--- src/rtl/mul_seq_if.sv ---
// Start/end-of-conversion handshake bundle for mul_seq: operands and soc in, eoc and product out.
interface mul_seq_if #(
   parameter int N = 8
);
   logic           soc;
   logic [N-1:0]   a;
   logic [N-1:0]   b;
   logic           eoc;
   logic [2*N-1:0] p;

   modport master (output soc, output a, output b, input eoc, input p);
   modport slave  (input soc, input a, input b, output eoc, output p);
endinterface

--- src/rtl/mul_seq.sv ---
// Sequential shift-and-add multiplier, N clocks per product, soc/eoc handshake.
// Define MUL_SEQ_SIGNED_EN for two's-complement operands and product.
module mul_seq #(
   parameter int N = 8
) (
   input  logic      clock,
   input  logic      reset,
   mul_seq_if.slave  bus
);
   localparam int CW = $clog2(N);

   typedef enum logic [1:0] {IDLE, STEP, DONE} state_t;

   state_t          state_q;
   logic [N-1:0]    a_q;
   logic [N-1:0]    pHi_q;
   logic [N-1:0]    pLo_q;
   logic [CW-1:0]   cnt_q;
   logic            eoc_q;

   logic            lastStep;
   logic [N-1:0]    addY;
   logic [N-1:0]    addS;
   logic [N-1:0]    stepSum;
   logic            shiftIn;
   logic [N-1:0]    pHi_d;
   logic [N-1:0]    pLo_d;

   assign lastStep = (cnt_q == CW'(N - 1));
   assign addY     = pLo_q[0] ? a_q : '0;

`ifdef MUL_SEQ_SIGNED_EN
   logic [N-1:0]    diffD;
   logic            addOw;
   logic            diffOw;

   // The multiplier MSB carries weight -2^(N-1), so the final partial product is subtracted.
   always_comb begin
      addS    = pHi_q + addY;
      diffD   = pHi_q - a_q;
      addOw   = (pHi_q[N-1] == addY[N-1]) && (addS[N-1] != pHi_q[N-1]);
      diffOw  = (pHi_q[N-1] != a_q[N-1]) && (diffD[N-1] != pHi_q[N-1]);
      stepSum = addS;
      shiftIn = addS[N-1] ^ addOw;
      if (lastStep && pLo_q[0]) begin
         stepSum = diffD;
         shiftIn = diffD[N-1] ^ diffOw;
      end
   end
`else
   logic            addC;

   always_comb begin
      {addC, addS} = {1'b0, pHi_q} + {1'b0, addY};
      stepSum      = addS;
      shiftIn      = addC;
   end
`endif

   assign pHi_d = {shiftIn, stepSum[N-1:1]};
   assign pLo_d = {stepSum[0], pLo_q[N-1:1]};

   // DONE holds until soc drops so a level-held soc cannot retrigger a second product.
   always_ff @(posedge clock or posedge reset) begin
      if (reset) begin
         state_q <= IDLE;
         eoc_q   <= 1'b1;
         a_q     <= '0;
         pHi_q   <= '0;
         pLo_q   <= '0;
         cnt_q   <= '0;
      end else begin
         case (state_q)
            IDLE: begin
               eoc_q <= 1'b1;
               if (bus.soc) begin
                  a_q     <= bus.a;
                  pHi_q   <= '0;
                  pLo_q   <= bus.b;
                  cnt_q   <= '0;
                  eoc_q   <= 1'b0;
                  state_q <= STEP;
               end
            end
            STEP: begin
               pHi_q <= pHi_d;
               pLo_q <= pLo_d;
               cnt_q <= cnt_q + CW'(1);
               if (lastStep) begin
                  eoc_q   <= 1'b1;
                  state_q <= DONE;
               end
            end
            DONE: begin
               eoc_q <= 1'b1;
               if (!bus.soc) begin
                  state_q <= IDLE;
               end
            end
            default: begin
               eoc_q   <= 1'b1;
               state_q <= IDLE;
            end
         endcase
      end
   end

   assign bus.eoc = eoc_q;
   assign bus.p   = {pHi_q, pLo_q};
endmodule

--- src/flat_wrapper.sv ---
// flat-port wrapper written by rule: the top's interface ports become plain ports
module mul_seq_flat 
#(
   parameter int N = 8
)
  (clock, reset, bus_soc, bus_a, bus_b, bus_eoc, bus_p);
  mul_seq_if #(.N(N)) bus_i ();
  input  logic clock;
  input  logic reset;
  input wire logic [$bits(bus_i.soc)-1:0] bus_soc;
  input wire logic [$bits(bus_i.a)-1:0] bus_a;
  input wire logic [$bits(bus_i.b)-1:0] bus_b;
  output wire logic [$bits(bus_i.eoc)-1:0] bus_eoc;
  output wire logic [$bits(bus_i.p)-1:0] bus_p;
  assign bus_i.soc = bus_soc;
  assign bus_i.a = bus_a;
  assign bus_i.b = bus_b;
  assign bus_eoc = bus_i.eoc;
  assign bus_p = bus_i.p;
  mul_seq #(.N(N)) u_core (.clock(clock), .reset(reset), .bus(bus_i));
endmodule
--- config.mk ---
export PLATFORM = ihp-sg13g2
export DESIGN_NAME = mul_seq_flat
export DESIGN_NICKNAME = d
export VERILOG_FILES = /design/src/rtl/mul_seq_if.sv /design/src/rtl/mul_seq.sv /design/src/flat_wrapper.sv
export SDC_FILE = /design/constraint.sdc
export NUM_CORES = 1
export LEC_CHECK = 0
export ABC_AREA = 0
export BUFFER_PORTS_ARGS = -buffer_cell sg13g2_buf_2
export CORE_ASPECT_RATIO = 0.9
export CORE_MARGIN = 24
export CORE_UTILIZATION = 48
export CTS_CLUSTER_SIZE = 6
export DETAILED_ROUTE_END_ITERATION = 8
export PLACE_DENSITY = 0.73
export SLEW_MARGIN = 20
export SYNTH_ARGS = -nofsm -noshare
export SYNTH_HDL_FRONTEND = slang
export SYNTH_SLANG_ARGS = --single-unit
--- constraint.sdc ---
create_clock -name clock -period 1.2 [get_ports clock]
set_input_delay 0.06 -clock clock [delete_from_list [all_inputs] [get_ports clock]]
set_output_delay 0.06 -clock clock [all_outputs]
set_load 0.05 [all_outputs]
== Word-level counts from Yosys, hierarchy flattened ==
Index checks and enable logic that the tools add are counted.
Storage, ports and cells
  output and inout port bits: 17
  memories: 0
  bits in writable memories: 0
  logic and storage cells: 33
  memory bits (read-only): 0
  latch bits: 0
  bits in registers: 30
Operators by class
  div/mod/pow operators: 0
  order comparisons: 0
  shift operators: 0
  equal/unequal tests: 6
  add/subtract/negate cells: 2
  $mul: 0
  bitwise gates (word level): 0
  reduce and logical (&&, ||, !) cells: 5
  mux-type cells: 14
Operator list (number)
  8-bit one-hot mux with 2 select lines: 2
  8-bit two-way mux: 3
  8-bit by 8-bit adder with 9-bit output: 1
  2-bit two-way mux: 3
  2-bit one-hot mux with 3 select lines: 1
  3-bit one-hot mux with 2 select lines: 1
  2-bit inequality test (second input constant): 2
  2-bit AND reduction: 2
  3-bit by 1-bit adder with 3-bit output (second input constant): 1
  3-bit equality test (second input constant): 1
  3-bit two-way mux: 1
  3-bit AND reduction: 1
  2-bit by 1-bit equality test with 1-bit output (second input constant): 1
  2-bit equality test (second input constant): 1
  2-bit zero test: 1
  1-bit two-way mux: 2
  2-bit by 1-bit inequality test with 1-bit output (second input constant): 1
  1-bit one-hot mux with 2 select lines: 1
  2-bit nonzero test: 1

== Logic depth before layout (Yosys ltp) ==
Gate-level depths: netlist of the first run.
  word-level depth: 3
  mapped depth: 7
  mapped depth without buffers: 6

== Least setup slack after synthesis of the first run ==
No wires, ideal clock.
  path type: reg2reg
  start point: register u_core.pHi_q[0]
  end point: register u_core.pHi_q[6]
  data required time: 1067 ps
  stages on the path, launching flop included: 7
  period minus slack after synthesis: 1463 ps
  library setup time: 133 ps
  path slack: -263 ps
  data arrival time: 1330 ps
  cells stage by stage: dfrbpq_1 -> a22oi_1 -> o21ai_1 -> a221oi_1 -> a221oi_1 -> or4_1 -> nand4_1
Between the ends
  cells in the longest elaborated chain, start to end: 2
Ends and longest elaborated chain
  from (decl): line mul_seq.sv:16  | logic [N-1:0] pHi_q;
  from (signal assigned): line mul_seq.sv:86  | pHi_q <= pHi_d;
  8-bit by 8-bit adder with 9-bit output: line mul_seq.sv:54  | {addC, addS} = {1'b0, pHi_q} + {1'b0, addY};
  8-bit one-hot mux with 2 select lines: line mul_seq.sv:73  | case (state_q)
Every way passes these cells.
A chain may end at the register's enable or synchronous reset.

== Worst setup path after layout of the first run ==
Ends and elaborated chain as after synthesis.

==> impl_metrics.toml, run 1 <==
[outcome]
status = "finished, violations left"
failed_checks = "negative setup slack"

[final_layout]
area_growth_syn_to_layout_pct = 23.1
stdcell_count = 266
multi_input_area_um2 = 1400
drive_gt1_share_pct = 19.9
num_antenna_cells = 0
fin_nets = 280
nFillCells = 331
fin_area_um2 = 3700
ff_latch_area_um2 = 1480

[power_and_ir_drop]
powerDensity_nw_per_um2 = 1330
p_leak_nw = 157
peakVddDrop_mv = 13.2

[floorplanning]
fp.dieW_um = 131
die-area_um2 = 16200
core-area_um2 = 5960
start_util_pct = 50.4
ios = 36
num_rows = 19
fp.dieH_um = 123
tap-cell-count = 0

[setup_path]
critPathKind = "reg -> reg"
cp.required_ps = 1280
cp_common_cell = "a221oi_1"
crit_path_max_fanout = 4
r2r_cells = 7
max_stage_delay_ps = 190
path_buf_inv = 1
path_cells = "a22oi_1 > o21ai_1 > a221oi_1 > a221oi_1 > buf_2 > mux2_1 > nand4_1"
critPathArrivalTime_ps = 1290
cp-end-kind = "flop"
cp_top_family = "compound AO/OA/AOI/OAI gates"
crit_path_start_kind = "flop"
crit_slowest_cell = "dfrbpq_2"
cp.depth = 7

[clock_tree]
clk_path_buf_depth = 2
cts_max_level = 3
path_clk_slew_ps = 40
cts_buffers = 9
clock_tree.root_cell = "buf_4"
clkSinkCount = 30
cts_tree = "built"
clk_latency_ps = 210

[timing]
period_needed_ps = 1210
slew_headroom_pct = 90.8
setup_viol = 1
period_share_pct = 101
rsz0062_at_grt = "true"
worstMarginPinSlew_ps = 230
drv_slew = 0
finalSetupTns_ps = -11.6
worst_slack_ps = -11.6
hold_viol_final = 0
hold_ws_ps = 37.3
finalClockSkew_ps = 4.13
fmax_mhz = 825
drv_fanout = 0

[route]
wl_um = 5910
antenna_left = 0
drc_errors = 0
metal2_length_um = 3120
route.metal4.wl_um = 119
num_vias = 1508
dr.pass1.iters = 4
drt_iter0_drc = 67
avgViaCountPerCell = 5.67
route.metal3.wl_um = 2660
avgRoutedWirePerCell_um = 22.2

[placed_design]
postPlaceCellArea_um2 = 3460
dpl_worst_slack_ps = -37.6
gp_congestion = 0.521
dp.cells = 246
dp_hpwl_um = 4640
numPortBuffers = 35

[worst_hold_path]
hp-class = "in -> reg"
hold-path-cell-count = 2

[global_routing]
grt_pass1_vias = 1598
grt_max_degree = 9
track_usage_pct = 5.18
antenna_found_initial = 0
grt_pass1_wl_um = 9530
gr-total-overflow = 0

[flow_run]
cap_violations = 0

[logic_synthesis]
synthesis.nets = 209
yosys_most_used_dff = "dfrbpq_1"
synth_cell_types = 23
yosysWarnings = 1
yosysSeqAreaShare_pct = 48.9
synth_area_leader_cell = "dfrbpq_1"
avgSynthCellArea_um2 = 15.8
ys_top_cells_by_area = "dfrbpq_1 (49%), o21ai_1 (7.2%), nand2_1 (6.8%), mux2_1 (4.8%), nor2_1 (3.4%)"
synthTopCellsByCount = "dfrbpq_1 (30), nand2_1 (28), o21ai_1 (24)"
netlist.area_leader.share_pct = 48.9
yosysMostFrequentCell = "dfrbpq_1"
synth_seq_cells = 30
syn_area_um2 = 3010
syn_inst = 190
-- registers in the layout, summed over array words and instances, names as in the netlist --
| name | cells |
|---|---|
| u_core.a_q | 8 |
| u_core.bus.eoc | 1 |
| u_core.cnt_q | 3 |
| u_core.pHi_q | 8 |
| u_core.pLo_q | 8 |
| u_core.state_q | 2 |
-- layer usage --
metal / track usage (%) / part of all wire [%] / vias up
Metal1: - / - / 824
Metal2: 12.3 / 53 / 656
Metal3: 8.80 / 45 / 28
Metal4: 0 / 2.0 / 0
Metal5: 0 / 0 / -
-- per-stage QoR --
| stage | utilization, % | total power, W |
|---|---|---|
| 2_1_floorplan | - | 0.00374 |
| 3_3_place_gp | 58.1 | 0.00431 |
| 3_5_place_dp | 58.1 | 0.00435 |
| 4_1_cts | 61.8 | 0.00497 |
| 5_1_grt | 62.0 | 0.00530 |
| 6_report | 62.0 | 0.00494 |
-- power by group --
group / switching [W] / total, W / internal, W
Sequential: 0.000271 / 0.00230 / 0.00202
Combinational: 0.00124 / 0.00206 / 0.000826
Clock: 0.000252 / 0.000578 / 0.000326
-- kinds of logic (layout without fill, tap and decap cells) --
| logic type | Yosys count | after routing | synth area share, % |
|---|---|---|---|
| mux | 8 | 8 | 4.83 |
| flops | 30 | 30 | 48.9 |
| buf+inv | 19 | 95 | 4.71 |
| compound gates | 48 | 48 | 15.8 |
| simple gates | 74 | 74 | 20.5 |
| xor+xnor | 11 | 11 | 5.31 |
-- placed cells by master (no fill, tap or decap), types with 6 or more instances in the layout --
master    count
buf_4         9
buf_1        34
nor2_1       14
dfrbpq_1     25
inv_1        12
a21oi_1      10
o21ai_1      24
nand3_1       9
nand2_1      28
and2_1        6
a22oi_1       7
xnor2_1       7
mux2_1        8
buf_2        38
-- timing repair --
item                                    CTS  global route
pin swaps                                 2             4
hold buffers                              2             0
gates cloned                              0             0
setup buffers                             1             2
endpoints found under the setup margin    1             5
hold endpoints to repair                  2             0
gates resized for setup                   2             2
-- cell type report --
class,instances,area share (%)
flip-flops and latches,30,40.0
multi-input cells,141,37.9
repair buffers,69,15.9
clock buffers,14,4.51
inverters,10,1.47
clock inverters,2,0.294
-- worst paths after layout --
path | to | from | slack (ps)
worst max-delay path | u_core.pHi_q[6] | u_core.pHi_q[0] | -10
worst min-delay path | u_core.a_q[0] | bus_a[0] | 40
worst max register to register | u_core.pHi_q[6] | u_core.pHi_q[0] | -10
worst min register to register | u_core.bus.eoc | u_core.bus.eoc | 290
max in group asynchronous | u_core.pHi_q[7] | reset | 710
min in group asynchronous | u_core.pHi_q[2] | reset | 180
Note: power is estimated with default switching activity, not from simulation.
==> run 2: changes to the inputs <==
- CORE_UTILIZATION: 48 -> 40
- PLACE_DENSITY: 0.73 -> 0.62
- SLEW_MARGIN: 20 -> 25
==> impl_metrics.toml, run 2 (same netlist as run 1, synthesis figures left out) <==
[outcome]
status = "finished, violations left"
failed_checks = "negative setup slack"

[timing]
worst_slack_ps = -12.8
drv_slew = 0
finalSetupTns_ps = -16.5
rsz0062_at_grt = "true"
period_share_pct = 101
slew_headroom_pct = 87.0
drv_fanout = 0
period_needed_ps = 1210
setup_viol = 2
hold_ws_ps = 31.2
worstMarginPinSlew_ps = 327
fmax_mhz = 825
finalClockSkew_ps = 5.53
hold_viol_final = 0

[worst_hold_path]
hp-class = "in -> reg"
min-delay-start = "bus_a[2]"

[route]
wl_um = 5920
drc_errors = 0
dr.pass1.iters = 4
maxUsedRoutingLayer = "Metal4"
metal2_length_um = 3130
num_vias = 1508
route.metal3.wl_um = 2730
avgRoutedWirePerCell_um = 22.2
drt_iter0_drc = 60
antenna_left = 0
route.metal4.wl_um = 61
avgViaCountPerCell = 5.67

[setup_path]
crit_slowest_cell = "dfrbpq_2"
path_cells = "a22oi_1 > o21ai_1 > a221oi_1 > a221oi_1 > buf_2 > buf_1 > a21oi_2 > a221oi_1"
path_buf_inv = 2
critPathLaunch = "u_core.pHi_q[1]"
cp.required_ps = 1270
r2r_start = "u_core.pHi_q[1]"
cp_common_cell = "a221oi_1"
cp-end-kind = "flop"
cp_top_family = "compound AO/OA/AOI/OAI gates"
max_stage_delay_ps = 200
critPathArrivalTime_ps = 1280
crit_path_max_fanout = 4
crit_path_start_kind = "flop"
critPathKind = "reg -> reg"

[global_routing]
grt_max_degree = 9
track_usage_pct = 4.71
gr-total-overflow = 0
grt_pass1_wl_um = 9560
grt_pass1_vias = 1553
antenna_found_initial = 0

[clock_tree]
clkSinkCount = 30
clk_path_buf_depth = 2
cts_buffers = 9
clk_latency_ps = 220
clock_tree.root_cell = "buf_4"
path_clk_slew_ps = 40
cts_max_level = 3
cts_tree = "built"

[floorplanning]
fp.dieW_um = 139
fp.dieH_um = 130
num_rows = 21
ios = 36
core-area_um2 = 7240
tap-cell-count = 0
start_util_pct = 41.5
die-area_um2 = 18200

[final_layout]
fin_nets = 280
num_antenna_cells = 0
multi_input_area_um2 = 1400
nFillCells = 424
area_growth_syn_to_layout_pct = 23.2
ff_latch_area_um2 = 1480
drive_gt1_share_pct = 19.9
final_cell_mix = "buf_2 (37), buf_1 (34), nand2_1 (28)"
final_util_pct = 51.2
final_common_cell = "buf_2"
reg.largest.list = "u_core.a_q (8), u_core.pHi_q (8), u_core.pLo_q (8)"

[power_and_ir_drop]
p_leak_nw = 241
peakVddDrop_mv = 10.3
powerDensity_nw_per_um2 = 1330

[flow_run]
cap_violations = 0

[placed_design]
dpl_worst_slack_ps = 5.21
gp_congestion = 0.493
dp_hpwl_um = 4580
numPortBuffers = 35
==> run 2: worst paths after layout <==
check	endpoint	slack, ps	cells past startpoint
min reg2reg	u_core.pLo_q[3]	290	2
min in group asynchronous	u_core.pHi_q[3]	170	2
max	u_core.pHi_q[7]	-10	8
min	u_core.a_q[2]	30	2
max in group asynchronous	u_core.pHi_q[7]	730	3
max reg2reg	u_core.pHi_q[7]	-10	8
==> run 2: metal layers <==
| layer | GRT usage [%] | vias to the layer above |
|---|---|---|
| Metal1 | - | 829 |
| Metal2 | 11.5 | 663 |
| Metal3 | 7.73 | 16 |
| Metal4 | 0 | 0 |
| Metal5 | 0 | - |
==> run 2: what timing repair did <==
item	CTS	global route
gates resized for setup	0	3
hold endpoints to repair	2	0
pin swaps	1	0
hold buffers	2	0
setup buffers	0	1
endpoints found under the setup margin	1	4
==> run 2: cell type report <==
type / count / share of cell area (%)
Multi-Input combinational cell: 141 / 37.8
Clock inverter: 2 / 0.294
Timing Repair Buffer: 69 / 16.0
Clock buffer: 14 / 4.51
Sequential cell: 30 / 39.9
Inverter: 10 / 1.47
==> run 2: power breakdown <==
part	internal, W	switching (W)
Clock	0.000326	0.000254
Sequential	0.00202	0.000258
Combinational	0.000831	0.00123
==> run 2: worst reg2reg max path, delay by kind of cell (launching register included) <==
kind | cells | stage delay, ps
DFF | 1 | 200
AOI/OAI and AO/OA | 6 | 650
buffers and inverters | 2 | 220
==> run 2: stage by stage <==
stage	power, W	instances	area, µm²
floorplan	0.00374	190	3010
global placement	0.00435	247	3480
detailed placement	0.00435	247	3480
CTS	0.00495	265	3690
global route	0.00529	266	3710
finish	0.00493	266	3710
